$ cat config.mk
export PLATFORM = asap7
export DESIGN_NAME = rf_dump_reader_flat
export DESIGN_NICKNAME = d
export VERILOG_FILES = /design/src/rtl/rf_dump_reader_if.sv /design/src/rtl/rf_dump_reader.sv /design/src/flat_wrapper.sv
export SDC_FILE = /design/constraint.sdc
export NUM_CORES = 1
export LEC_CHECK = 0
export BUFFER_PORTS_ARGS = -buffer_cell BUFx2_ASAP7_75t_R
export CAP_MARGIN = 40
export CORE_MARGIN = 0.75
export CORE_UTILIZATION = 53
export CORNER = TC
export CTS_CLUSTER_DIAMETER = 10
export DETAILED_ROUTE_END_ITERATION = 8
export HOLD_SLACK_MARGIN = 5.0
export PLACE_DENSITY = 0.84
export SKIP_CTS_REPAIR_TIMING = 1
export SLEW_MARGIN = 0
export SYNTH_ARGS = -nofsm -noshare
export SYNTH_HDL_FRONTEND = slang
export SYNTH_SLANG_ARGS = --single-unit
$ cat constraint.sdc
# times in ps, capacitances in fF
create_clock -name clk -period 400 [get_ports clk]
set_clock_uncertainty 5 [all_clocks]
set_input_delay 40 -clock clk [delete_from_list [all_inputs] [get_ports clk]]
set_output_delay 40 -clock clk [all_outputs]
set_load 5 [all_outputs]
$ cat src/rtl/rf_dump_reader_if.sv
// Entry stream carrying one (register index, register contents) pair per handshake.
interface rf_dump_reader_if;
    logic        out_valid;
    logic        out_ready;
    logic [4:0]  out_addr;
    logic [31:0] out_data;

    modport master (
        output out_valid,
        output out_addr,
        output out_data,
        input  out_ready
    );

    modport slave (
        input  out_valid,
        input  out_addr,
        input  out_data,
        output out_ready
    );
endinterface

$ cat src/rtl/rf_dump_reader.sv
// Walks a register file read port from index 0 to LAST_ADDR and emits each entry
// over a valid/ready stream, optionally dropping registers that read zero.
module rf_dump_reader #(
    parameter int         SKIP_ZERO = 1,
    parameter logic [4:0] LAST_ADDR = 5'd31
) (
    input  logic                     clk,
    input  logic                     rst_n,
    input  logic                     start,
    input  logic                     abort,
    output logic [4:0]               rf_addr,
    input  logic [31:0]              rf_data,
    rf_dump_reader_if.master         entry,
    output logic                     busy,
    output logic                     done,
    output logic [5:0]               sent_cnt
);

    localparam logic [1:0] S_IDLE = 2'd0;
    localparam logic [1:0] S_READ = 2'd1;
    localparam logic [1:0] S_SEND = 2'd2;
    localparam logic [1:0] S_DONE = 2'd3;

    logic [1:0]  state;
    logic [4:0]  addr_q;
    logic        valid_q;
    logic [31:0] data_q;
    logic        skip;
    logic        handshake;

    assign skip      = (SKIP_ZERO != 0) && (rf_data == '0);
    assign handshake = valid_q && entry.out_ready;

    assign entry.out_valid = valid_q;
    assign entry.out_addr  = addr_q;
    assign entry.out_data  = data_q;

    assign busy = (state != S_IDLE);
    assign done = (state == S_DONE);

    always_ff @(posedge clk or negedge rst_n) begin
        if (!rst_n) begin
            state    <= S_IDLE;
            rf_addr  <= '0;
            addr_q   <= '0;
            data_q   <= '0;
            valid_q  <= 1'b0;
            sent_cnt <= '0;
        end else begin
            case (state)
                S_IDLE: begin
                    if (start) begin
                        rf_addr  <= '0;
                        sent_cnt <= '0;
                        state    <= S_READ;
                    end
                end

                S_READ: begin
                    data_q <= rf_data;
                    addr_q <= rf_addr;
                    if (abort) begin
                        state <= S_IDLE;
                    end else if (skip) begin
                        // Skipped entries advance in place; the last index ends the scan
                        // so rf_addr never passes LAST_ADDR.
                        if (rf_addr == LAST_ADDR) begin
                            state <= S_DONE;
                        end else begin
                            rf_addr <= rf_addr + 5'd1;
                        end
                    end else begin
                        valid_q <= 1'b1;
                        state   <= S_SEND;
                    end
                end

                S_SEND: begin
                    if (handshake) begin
                        sent_cnt <= sent_cnt + 6'd1;
                        valid_q  <= 1'b0;
                    end
                    // Abort wins over the next-address step but a concurrent handshake
                    // has already been counted above.
                    if (abort) begin
                        valid_q <= 1'b0;
                        state   <= S_IDLE;
                    end else if (handshake) begin
                        if (addr_q == LAST_ADDR) begin
                            state <= S_DONE;
                        end else begin
                            rf_addr <= addr_q + 5'd1;
                            state   <= S_READ;
                        end
                    end
                end

                S_DONE: begin
                    state <= S_IDLE;
                end

                default: begin
                    state <= S_IDLE;
                end
            endcase
        end
    end

endmodule
$ cat src/flat_wrapper.sv
// flat-port wrapper written by rule: the top's interface ports become plain ports
module rf_dump_reader_flat 
#(
    parameter int         SKIP_ZERO = 1,
    parameter logic [4:0] LAST_ADDR = 5'd31
)
  (clk, rst_n, start, abort, rf_addr, rf_data, busy, done, sent_cnt, entry_out_valid, entry_out_addr, entry_out_data, entry_out_ready);
  rf_dump_reader_if entry_i ();
  input  logic clk;
  input  logic rst_n;
  input  logic start;
  input  logic abort;
  output logic [4:0] rf_addr;
  input  logic [31:0] rf_data;
  output logic busy;
  output logic done;
  output logic [5:0] sent_cnt;
  output wire logic [$bits(entry_i.out_valid)-1:0] entry_out_valid;
  output wire logic [$bits(entry_i.out_addr)-1:0] entry_out_addr;
  output wire logic [$bits(entry_i.out_data)-1:0] entry_out_data;
  input wire logic [$bits(entry_i.out_ready)-1:0] entry_out_ready;
  assign entry_out_valid = entry_i.out_valid;
  assign entry_out_addr = entry_i.out_addr;
  assign entry_out_data = entry_i.out_data;
  assign entry_i.out_ready = entry_out_ready;
  rf_dump_reader #(.SKIP_ZERO(SKIP_ZERO), .LAST_ADDR(LAST_ADDR)) u_core (.clk(clk), .rst_n(rst_n), .start(start), .abort(abort), .rf_addr(rf_addr), .rf_data(rf_data), .entry(entry_i), .busy(busy), .done(done), .sent_cnt(sent_cnt));
endmodule
After elaboration in Yosys (flattened, before gate mapping)
Index checks and enable logic that the tools add are counted.

Flip-flop bits (word level): 51. Latch bits: 0. Memory bits (writable): 0. Memory bits (read-only): 0. Input bits: 37. Output and inout port bits: 51. Logic and storage cells: 59. Memories: 0.

Add/sub/neg operators: 3. Multipliers: 0. Div/mod/pow operators: 0. Magnitude comparators: 0. Equal/unequal tests: 15. Shifts and indexed selects: 0. Muxes and demuxes: 24. Bitwise operators: 0. Reductions and logical operators: 11.

Operators by type and width (count): $mux W5 (7); $logic_not A32 Y1 (1); $pmux W5 S3 (1); $mux W2 (7); $mux W6 (2); $ne A2 B2 Y1 const B (6); $pmux W6 S2 (1); $add A5 B1 Y5 const B (2); $eq A5 B5 Y1 const B (2); $pmux W2 S4 (1); $reduce_and A8 Y1 (1); $add A6 B1 Y6 const B (1); $reduce_and A3 Y1 (2); $reduce_bool A2 Y1 (3); $eq A2 B2 Y1 const B (2); $mux W1 (4); $ne A2 B1 Y1 const B (2); $ne A4 B4 Y1 const B (1); $reduce_and A4 Y1 (1); $ne A3 B2 Y1 const B (1); $reduce_bool A3 Y1 (1); $eq A2 B1 Y1 const B (1); $logic_not A2 Y1 (1); $pmux W1 S2 (1); $logic_and A1 B1 Y1 (1).

Logic depth before layout (Yosys ltp)
Gate-level depths: netlist of run 1.

Word-level depth: 5. Gate-level depth with buffers: 8. Gate-level depth less buffers: 6.

Least setup slack after synthesis of run 1
No wires, ideal clock.

Kind: flip-flop to flip-flop. Start point: reg u_core.state[0]. End point: reg u_core.sent_cnt[4]. Library setup time: 18.8 ps. Arrival time: 274.5 ps. Data required time: 376.2 ps. Slack: 101.8 ps. Cell stages (with the launch flop): 8. Path buffers: 2. Clock period less this slack: 298.2 ps. Path through: DFFASRHQNx1 BUFx4f INVx2 BUFx4f OR4x1 OR5x1 XNOR2x2 AND2x2.

Longest elaborated chain between the ends: 3. Elaborated cells on any way between the ends: 7. Classes of those cells: eq/ne: 3; mux: 1; reduce/logical: 3.

RTL lines: start: declaration (RTL line rf_dump_reader.sv:24) `logic [1:0] state;`; start signal: assignment (RTL line rf_dump_reader.sv:43) `state <= S_IDLE;`; start signal: assignment (RTL line rf_dump_reader.sv:55) `state <= S_READ;`; start signal: assignment (RTL line rf_dump_reader.sv:63) `state <= S_IDLE;`; $eq A2 B2 Y1 or $logic_not A2 Y1 (tied branches) (RTL line rf_dump_reader.sv:50) `case (state)`; $ne A2 B1 Y1 (no line) (tied with other cells); $reduce_and A3 Y1 (no line); end signal: assignment (RTL line rf_dump_reader.sv:80) `sent_cnt <= sent_cnt + 6'd1;`; end: declaration (RTL line rf_dump_reader.sv:16) `output logic [5:0] sent_cnt`.

Parallel ways exist; a longest one is shown, timed or not. A chain may end at the register's enable or synchronous reset.

Final worst setup path of run 1
Start point: reg u_core.state[1]. End point: reg u_core.rf_addr[3].

Longest elaborated chain between the ends: 3. Elaborated cells on any way between the ends: 13. Classes of those cells: eq/ne: 9; mux: 1; reduce/logical: 3.

RTL lines: $eq A2 B2 Y1 (tied with other cells) (RTL line rf_dump_reader.sv:50); $ne A2 B1 Y1 (no line) (tied with other cells); $reduce_and A8 Y1 (no line); end signal: assignment (RTL line rf_dump_reader.sv:70) `rf_addr <= rf_addr + 5'd1;`; end signal: assignment (RTL line rf_dump_reader.sv:92) `rf_addr <= addr_q + 5'd1;`; end: declaration (RTL line rf_dump_reader.sv:11) `output logic [4:0] rf_addr,`.

Parallel ways exist; a longest one is shown, timed or not.

==> results by group, run 1 <==
Global routing
  • GR Overflow Total: 0
  • Largest net degree at the start of global routing: 52
  • First-pass GRT wire length: about 1.3 mm
  • Total global-route track usage: 10.1%
  • Vias in the first global route: between 2000 and 3000

Setup path
  • Family with the most delay on the worst path: flip-flops
  • Worst EP required: ~440 ps
  • R2R Setup Slk: ~17 ps
  • Worst Path Buf+Inv: 1
  • Critical path type: flip-flop to flip-flop
  • CP Capture Type: flip-flop
  • CP max stage cell: DFFASRHQNx1
  • CP Cell Sequence: INVx1 -> NAND2x1 -> AOI221x1 -> XNOR2x2 -> AO32x1 -> AO22x2
  • Worst setup SP type: flip-flop
  • Crit path DAT: between 400 and 500 ps
  • Worst stage delay on the critical path: approximately 110 ps
  • Max FO, Critical Path: 13

CTS
  • Reg clk slew, reported paths: approximately 44 ps
  • CTS Sinks: a little over 50
  • H-tree depth: 2
  • TritonCTS clock tree: built
  • Clock Path Buffers: 2
  • Cts bufs inserted: 5
  • Clock Latency Late Sink: 57 ps
  • Root Driver: BUFx2

Synthesis
  • FFs w/ async S/R, synth: 100%
  • Synth cell types: 33
  • Mean area per synthesized cell: between 0.1 and 0.15 um^2
  • Sequential fraction of the synthesis area: about half
  • FF+latch count, synth: just over 50
  • Largest area contributor in the netlist: DFFASRHQNx1
  • Synth area leaders: DFFASRHQNx1, AND3x1, AO21x1
  • Share of the synthesized area in the top cell type: about half
  • Cells after Synth: roughly 280
  • Main synth FF type: DFFASRHQNx1
  • Mapped cell area: 38.5 um^2
  • Synth Warn #: 1

STA
  • Worst-Margin Slew: approximately 230 ps
  • Period utilization: between 90% and 100%
  • Setup TNS: 0 ps
  • Tmin final: ~380 ps
  • Maximum clock rate: between 2000 and 3000 MHz
  • Final setup violation count: 0
  • RSZ-0062 raised after global routing: false
  • Hold Fails Final Rpt: 0
  • Slew Limit Fails: 0
  • Worst slew margin: a little over a quarter
  • PnR worst setup slack: around 17 ps

Die
  • Boundary Pins: 88
  • Chip Height: between 10 and 15 um
  • Initial Util: 54.3%
  • Die area: 101 um^2
  • Num rows: 31
  • Core area: 71.0 um^2
  • Chip Width: ~10 um

Layout
  • Multi-input gate area: roughly 15 um^2
  • Number of fill cells: 369
  • N_diodes: 0
  • Synthesis-to-layout area growth: 30.9%
  • Final core occ: a little under three quarters
  • Layout cell share with drive strength beyond 1: 34.2%
  • Nets@finish: 475
  • FF+latch area: between 15 and 20 um^2

Run status
  • Status: finished, final reports clean

Drt
  • Via density per instance: between 6 and 7
  • Residual DRC: 0
  • Drt pass-1 iters: 2
  • Iteration-0 DRC Markers: between 80 and 90
  • Routed Wire Length: between 800 and 900 um
  • Post-route ant nets: 0
  • Vias post-DR: 3211
  • DR WL/cell: roughly 1.7 um

Power
  • Pwr dens: 14500 nW/um^2
  • Lkg Pwr: approximately 33 nW
  • Max VDD drop: 3890 uV

Job
  • Max-Cap Viols: 0

Place
  • GP Congestion: 0.570
  • I/O Buffers: 87
  • HPWL after DPL: ~610 um
  • Setup WS pre-CTS: between 20 and 30 ps

Min path
  • Worst Hold Class: primary input to flip-flop
cell usage after synthesis (2+ instances only):
library cell,number
NAND3x1,2
BUFx4f,2
NOR2x1,5
AO21x2,3
XNOR2x2,4
OR5x1,7
OR3x1,11
AND3x1,37
AO32x1,4
DFFASRHQNx1,51
OR4x1,8
AND2x2,3
OR2x2,2
OA21x2,8
NAND2x1,7
INVx1,55
OAI21x1,5
BUFx2,12
AOI21x1,2
AO21x1,37
registers in the layout (all words and copies together), names as in the netlist:
signal / flops
u_core.state: 2
u_core.entry.out_data: 32
u_core.entry.out_addr: 5
u_core.rf_addr: 5
u_core.entry.out_valid: 1
u_core.sent_cnt: 6
cells in the final DEF, fill, tap and decap left out, types with 2 or more instances in the layout:
cell type      n
OR4x1          8
OR5x1          7
AO32x1         4
OR2x2          2
NOR2x1         5
AO21x1        37
OR3x1         11
AOI21x1        2
INVx1         55
OA21x2         8
AND2x2         3
OAI21x1        5
AND3x1        37
BUFx2        121
BUFx3          4
DFFASRHQNx1   51
AO21x2         3
NAND3x1        2
TIEHIx1       51
XNOR2x2        4
NAND2x1        7
kinds of logic (layout without fill, tap and decap cells):
logic type / Yosys count / count (layout) / share of synthesized area (%)
simple gates: 83 / 83 / 20.3
compound gates: 66 / 66 / 17.5
buf+inv: 72 / 182 / 9.88
xor+xnor: 5 / 5 / 2.08
other cells: 1 / 51 / 0.114
flops: 51 / 51 / 50.2
metal layers:
layer	GRT usage, %	share of wire, %	wire length [um]
M6	0	0	0
M2	23.5	34	293
M3	20.2	50	430
M7	0	0	0
M4	3.11	11	97
M5	2.90	4.6	40
power breakdown:
part / internal [mW] / leakage [nW] / switching [mW]
registers: 0.227 / 8.49 / 0.0356
clock network: 0.0164 / 0.486 / 0.0454
logic: 0.154 / 24.1 / 0.250
total: 0.397 / 33.0 / 0.331
worst register-to-register path, delay by kind of cell (launching register included):
family	cells	stage delay, ps
AO/OA/AOI/OAI	3	94
AND/OR/NAND/NOR	1	55
flip-flops	1	111
buffers and inverters	1	63
XOR/XNOR	1	40
metrics by stage:
step / area, um^2 / hold slack [ps] / power, mW / cells
2_1_floorplan: 40.7 / 13.8 / 0.568 / 328
3_3_place_gp: 47.9 / 64.2 / 0.662 / 465
3_5_place_dp: 47.9 / 64.8 / 0.665 / 465
4_1_cts: 48.4 / 1.89 / 0.724 / 472
5_1_grt: 50.4 / 5.03 / 0.753 / 500
6_report: 50.4 / 5.89 / 0.729 / 500
worst paths after layout:
check | to | startpoint | cells past startpoint
setup / recovery | u_core.rf_addr[3] | u_core.state[1] | 6
hold / removal | u_core.entry.out_data[30] | rf_data[30] | 3
setup reg to reg | u_core.rf_addr[3] | u_core.state[1] | 6
hold reg to reg | u_core.entry.out_data[11] | u_core.entry.out_data[11] | 2
max in group asynchronous | u_core.entry.out_addr[4] | rst_n | 1
min in group asynchronous | u_core.entry.out_data[29] | rst_n | 1
layout make-up:
class,count,share of cell area [%]
clock inverter,1,0.145
tie,51,4.42
inverter,56,4.89
tap,62,3.58
multi-input combinational,154,30.4
timing repair buffer,119,17.3
sequential,51,38.3
clock buffer,6,0.867
Power figures use the tool's default switching activity.
==> run 2, diff against run 1 <==
--- a/config.mk
+++ b/config.mk
@@ -5,15 +5,17 @@
 export SDC_FILE = /design/constraint.sdc
 export NUM_CORES = 1
 export LEC_CHECK = 0
-export BUFFER_PORTS_ARGS = -buffer_cell BUFx2_ASAP7_75t_R
+export BUFFER_PORTS_ARGS = -buffer_cell BUFx4_ASAP7_75t_R
 export CAP_MARGIN = 40
 export CORE_MARGIN = 0.75
 export CORE_UTILIZATION = 53
 export CORNER = TC
+export CTS_BUF_LIST = BUFx4_ASAP7_75t_R BUFx8_ASAP7_75t_R BUFx16f_ASAP7_75t_R
 export CTS_CLUSTER_DIAMETER = 10
 export DETAILED_ROUTE_END_ITERATION = 8
 export HOLD_SLACK_MARGIN = 5.0
 export PLACE_DENSITY = 0.84
+export SETUP_SLACK_MARGIN = 30.0
 export SKIP_CTS_REPAIR_TIMING = 1
 export SLEW_MARGIN = 0
 export SYNTH_ARGS = -nofsm -noshare
==> results by group, run 2 (synthesis results as in run 1) <==
Place
  • GP Congestion: between 0.5 and 0.6
  • Setup WS pre-CTS: around 57 ps
  • Placed insts: 466
  • HPWL after DPL: 603 um
  • I/O Buffers: 87

STA
  • Final setup violation count: 0
  • Worst-Margin Slew: about 120 ps
  • Hold Fails Final Rpt: 0
  • RSZ-0062 raised after global routing: false
  • Slew Limit Fails: 0
  • Maximum clock rate: approximately 2800 MHz
  • Period utilization: roughly nine tenths
  • Tmin final: 353 ps
  • Setup TNS: 0 ps
  • Worst slew margin: approximately 63%
  • PnR worst setup slack: 46.5 ps

Global routing
  • Largest net degree at the start of global routing: 52
  • Vias in the first global route: about 2800
  • GR Overflow Total: 0
  • Total global-route track usage: between 9 and 10%
  • First-pass GRT wire length: 1.28 mm

Setup path
  • CP Capture Type: flip-flop
  • Critical path type: flip-flop to flip-flop
  • Worst reg2reg path depth: 6
  • Crit path DAT: around 400 ps
  • Max FO, Critical Path: 11
  • Worst EP required: around 440 ps
  • Worst setup SP type: flip-flop

CTS
  • TritonCTS clock tree: built
  • CTS Sinks: a little over 50
  • Clock Path Buffers: 2
  • Root Driver: BUFx4
  • H-tree depth: 2
  • Cts bufs inserted: 5
  • Clock Latency Late Sink: 58 ps
  • Reg clk slew, reported paths: roughly 30 ps

Layout
  • Final Non-Filler Cells: ~480
  • Synthesis-to-layout area growth: 33.2%
  • Max reg flops: 32
  • Most frequent cells in the layout: BUFx4, INVx1, DFFASRHQNx1, TIEHIx1
  • Nets@finish: approximately 450
  • Layout cell share with drive strength beyond 1: between 30% and 40%
  • N_diodes: 0
  • Commonest non-fill, non-tap cell in the layout: BUFx4
  • Number of fill cells: approximately 380

Drt
  • DR WL/cell: between 1.5 and 2 um
  • Iteration-0 DRC Markers: roughly 120
  • Routed Wire Length: 790 um
  • Drt pass-1 iters: 2
  • Post-route ant nets: 0
  • Vias post-DR: around 3000
  • Residual DRC: 0
  • Via density per instance: between 6 and 7

Die
  • Num rows: 31
  • Chip Width: between 10 and 15 um
  • Die area: ~100 um^2
  • Boundary Pins: between 80 and 90
  • Core area: around 70 um^2
  • Initial Util: 54.3%
  • Chip Height: 10.0 um

Power
  • Lkg Pwr: around 37 nW
  • Pwr dens: ~15000 nW/um^2
  • Max VDD drop: ~3400 uV

Min path
  • Hold Path Depth: 3
  • Worst Hold Class: primary input to flip-flop

Run status
  • Status: finished, final reports clean

Job
  • Max-Cap Viols: 0
run 2: cell types whose count changed in the layout (fill, tap and decap cells not counted), sizes merged:
cell / before / now
INV: 57 / 59
BUF: 125 / 98
run 2: through the flow:
step	utilization, %	cell area, um^2	hold slack, ps	total power [mW]
floorplan	-	40.7	13.8	0.568
finish	72.3	51.3	7.77	0.780
global route	72.3	51.3	6.68	0.805
detailed placement	71.2	50.5	63.0	0.709
global placement	71.2	50.5	63.3	0.706
CTS	72.2	51.2	-4.74	0.782
run 2: layout make-up:
cell class	count	area, um^2	share of cell area (%)
timing repair buffer	93	9.39	18.3
sequential	51	19.3	37.7
inverter	56	2.46	4.80
tap	62	1.81	3.52
clock inverter	3	0.233	0.455
multi-input combinational	154	15.4	29.9
clock buffer	5	0.510	0.994
tie	51	2.23	4.35
run 2: layer usage:
| layer | up-vias | wire (um) | part of all wire [%] | track usage (%) |
|---|---|---|---|---|
| M1 | 1147 | - | - | - |
| M2 | 1646 | 271 | 34 | 23.7 |
| M3 | 250 | 360 | 46 | 18.3 |
| M4 | 46 | 122 | 15 | 3.60 |
| M5 | 0 | 35 | 4.4 | 2.60 |
| M6 | 0 | 0 | 0 | 0 |
| M7 | - | 0 | 0 | 0 |
run 2: worst paths after layout:
path | start | end | slack, ps
min | abort | u_core.entry.out_valid | 8
min reg2reg | u_core.entry.out_data[11] | u_core.entry.out_data[11] | 63
min in group asynchronous | rst_n | u_core.entry.out_data[3] | 10
max reg2reg | u_core.state[1] | u_core.rf_addr[3] | 47
max | u_core.state[1] | u_core.rf_addr[3] | 47
max in group asynchronous | rst_n | u_core.rf_addr[4] | 348
run 2: worst max-delay path, cell delays in order (launching register included):
cell	delay [ps]
DFFASRHQNx1	93
INVx1	54
NAND2x1	52
AOI221x1	46
XNOR2x2	40
AO32x1	24
AO22x2	21
run 2: power by group:
part	internal, mW	switching [mW]
combinational	0.195	0.247
sequential	0.228	0.0350
clock	0.0261	0.0493
==> run 3, diff against run 2 <==
--- a/config.mk
+++ b/config.mk
@@ -10,7 +10,7 @@
 export CORE_MARGIN = 0.75
 export CORE_UTILIZATION = 53
 export CORNER = TC
-export CTS_BUF_LIST = BUFx4_ASAP7_75t_R BUFx8_ASAP7_75t_R BUFx16f_ASAP7_75t_R
+export CTS_BUF_LIST = BUFx16f_ASAP7_75t_R
 export CTS_CLUSTER_DIAMETER = 10
 export DETAILED_ROUTE_END_ITERATION = 8
 export HOLD_SLACK_MARGIN = 5.0
==> results by group, run 3 (synthesis results as in run 1) <==
Run status
  • Status: finished, final reports clean

Setup path
  • Worst EP required: approximately 420 ps
  • R2R Setup Slk: roughly 50 ps
  • Worst stage delay on the critical path: ~88 ps
  • CP max stage cell: DFFASRHQNx1
  • CP Capture Type: flip-flop
  • CP Cell Sequence: INVx1 -> NAND2x1 -> AOI221x1 -> XNOR2x2 -> AO32x1 -> AO22x2
  • Crit path DAT: between 300 and 400 ps
  • Worst setup SP type: flip-flop
  • Critical path type: flip-flop to flip-flop
  • Max FO, Critical Path: 11
  • Family with the most delay on the worst path: compound AO/OA/AOI/OAI gates
  • Worst Path Buf+Inv: 1

STA
  • PnR worst setup slack: between 50 and 60 ps
  • Worst slew margin: 63.4%
  • Worst-Margin Slew: approximately 120 ps
  • Worst hold margin: approximately 16 ps
  • Tmin final: between 300 and 400 ps
  • RSZ-0062 raised after global routing: false
  • Final setup violation count: 0
  • Maximum clock rate: about 2900 MHz
  • Slew Limit Fails: 0
  • Setup TNS: 0 ps
  • Hold Fails Final Rpt: 0
  • Period utilization: 87.5%

Place
  • I/O Buffers: 87
  • GP Congestion: roughly 0.57
  • Placed insts: 466
  • Setup WS pre-CTS: around 57 ps
  • Placed inst area: roughly 51 um^2
  • HPWL after DPL: roughly 600 um

CTS
  • Clock Latency Late Sink: ~40 ps
  • Cts bufs inserted: 5
  • Root Driver: BUFx16f
  • Reg clk slew, reported paths: ~13 ps
  • TritonCTS clock tree: built
  • Clock Path Buffers: 2
  • CTS Sinks: 51
  • H-tree depth: 2

Power
  • Lkg Pwr: slightly below 40 nW
  • Max VDD drop: 3990 uV
  • Final Power: about 0.85 mW
  • Pwr dens: 16300 nW/um^2

Min path
  • Worst Hold Class: primary input to async pin

Drt
  • Post-route ant nets: 0
  • DR WL/cell: 1.69 um
  • M4 wire length: ~130 um
  • M2 wire length: around 270 um
  • Drt pass-1 iters: 3
  • Via density per instance: 6.48
  • Iteration-0 DRC Markers: 74
  • Residual DRC: 0
  • Routed Wire Length: approximately 800 um
  • Vias post-DR: 3070
  • M3 WL: around 370 um

Layout
  • Synthesis-to-layout area growth: 35.8%
  • Nets@finish: between 400 and 500
  • N_diodes: 0
  • Final Cell Area: 52.3 um^2
  • Final core occ: about 74%
  • Most frequent cells in the layout: BUFx4, INVx1, DFFASRHQNx1, TIEHIx1
  • Max reg flops: 32
  • Final Non-Filler Cells: roughly 470
  • Commonest non-fill, non-tap cell in the layout: BUFx4
  • Layout cell share with drive strength beyond 1: roughly 30%

Global routing
  • GR Overflow Total: 0
  • Total global-route track usage: approximately 10%
  • First-pass GRT wire length: 1.30 mm
  • Vias in the first global route: roughly 2800
  • Largest net degree at the start of global routing: 52

Die
  • Core area: between 70 and 80 um^2
  • Boundary Pins: 88
  • Initial Util: between 50% and 60%
  • Die area: about 100 um^2
  • Chip Height: between 10 and 15 um
  • Chip Width: 10.0 um
  • Num rows: 31

Job
  • Max-Cap Viols: 0
==> run 3: layout make-up <==
cell class	instances	area, um^2
Clock buffer	5	1.60
Tap cell	62	1.81
Inverter	56	2.46
Clock inverter	3	0.233
Tie cell	51	2.23
Fill cell	371	18.6
Timing Repair Buffer	92	9.32
Sequential cell	51	19.3
Multi-Input combinational cell	154	15.4
==> run 3: power breakdown <==
| part | total, mW | switching [mW] | internal [mW] | leakage, nW |
|---|---|---|---|---|
| clock | 0.148 | 0.0582 | 0.0897 | 2.81 |
| sequential | 0.265 | 0.0349 | 0.230 | 8.49 |
| combinational | 0.442 | 0.248 | 0.195 | 27.3 |
| total | 0.855 | 0.341 | 0.514 | 38.6 |
==> run 3: worst paths after layout <==
check,from,endpoint,cells after the start
worst max-delay path,u_core.state[1],u_core.rf_addr[3],6
worst min-delay path,rst_n,u_core.entry.out_data[18],1
max in group asynchronous,rst_n,u_core.entry.out_addr[0],1
worst min register to register,u_core.entry.out_data[11],u_core.entry.out_data[11],2
min in group clk,entry_out_ready,u_core.state[1],3
worst max register to register,u_core.state[1],u_core.rf_addr[3],6
==> run 3: layer usage <==
metal	GRT usage, %	vias to the layer above	share of wire [%]
M1	-	1145	-
M2	23.6	1616	33
M3	19.0	262	46
M4	3.60	47	16
M5	2.86	0	4.5
M6	0	0	0
M7	0	-	0
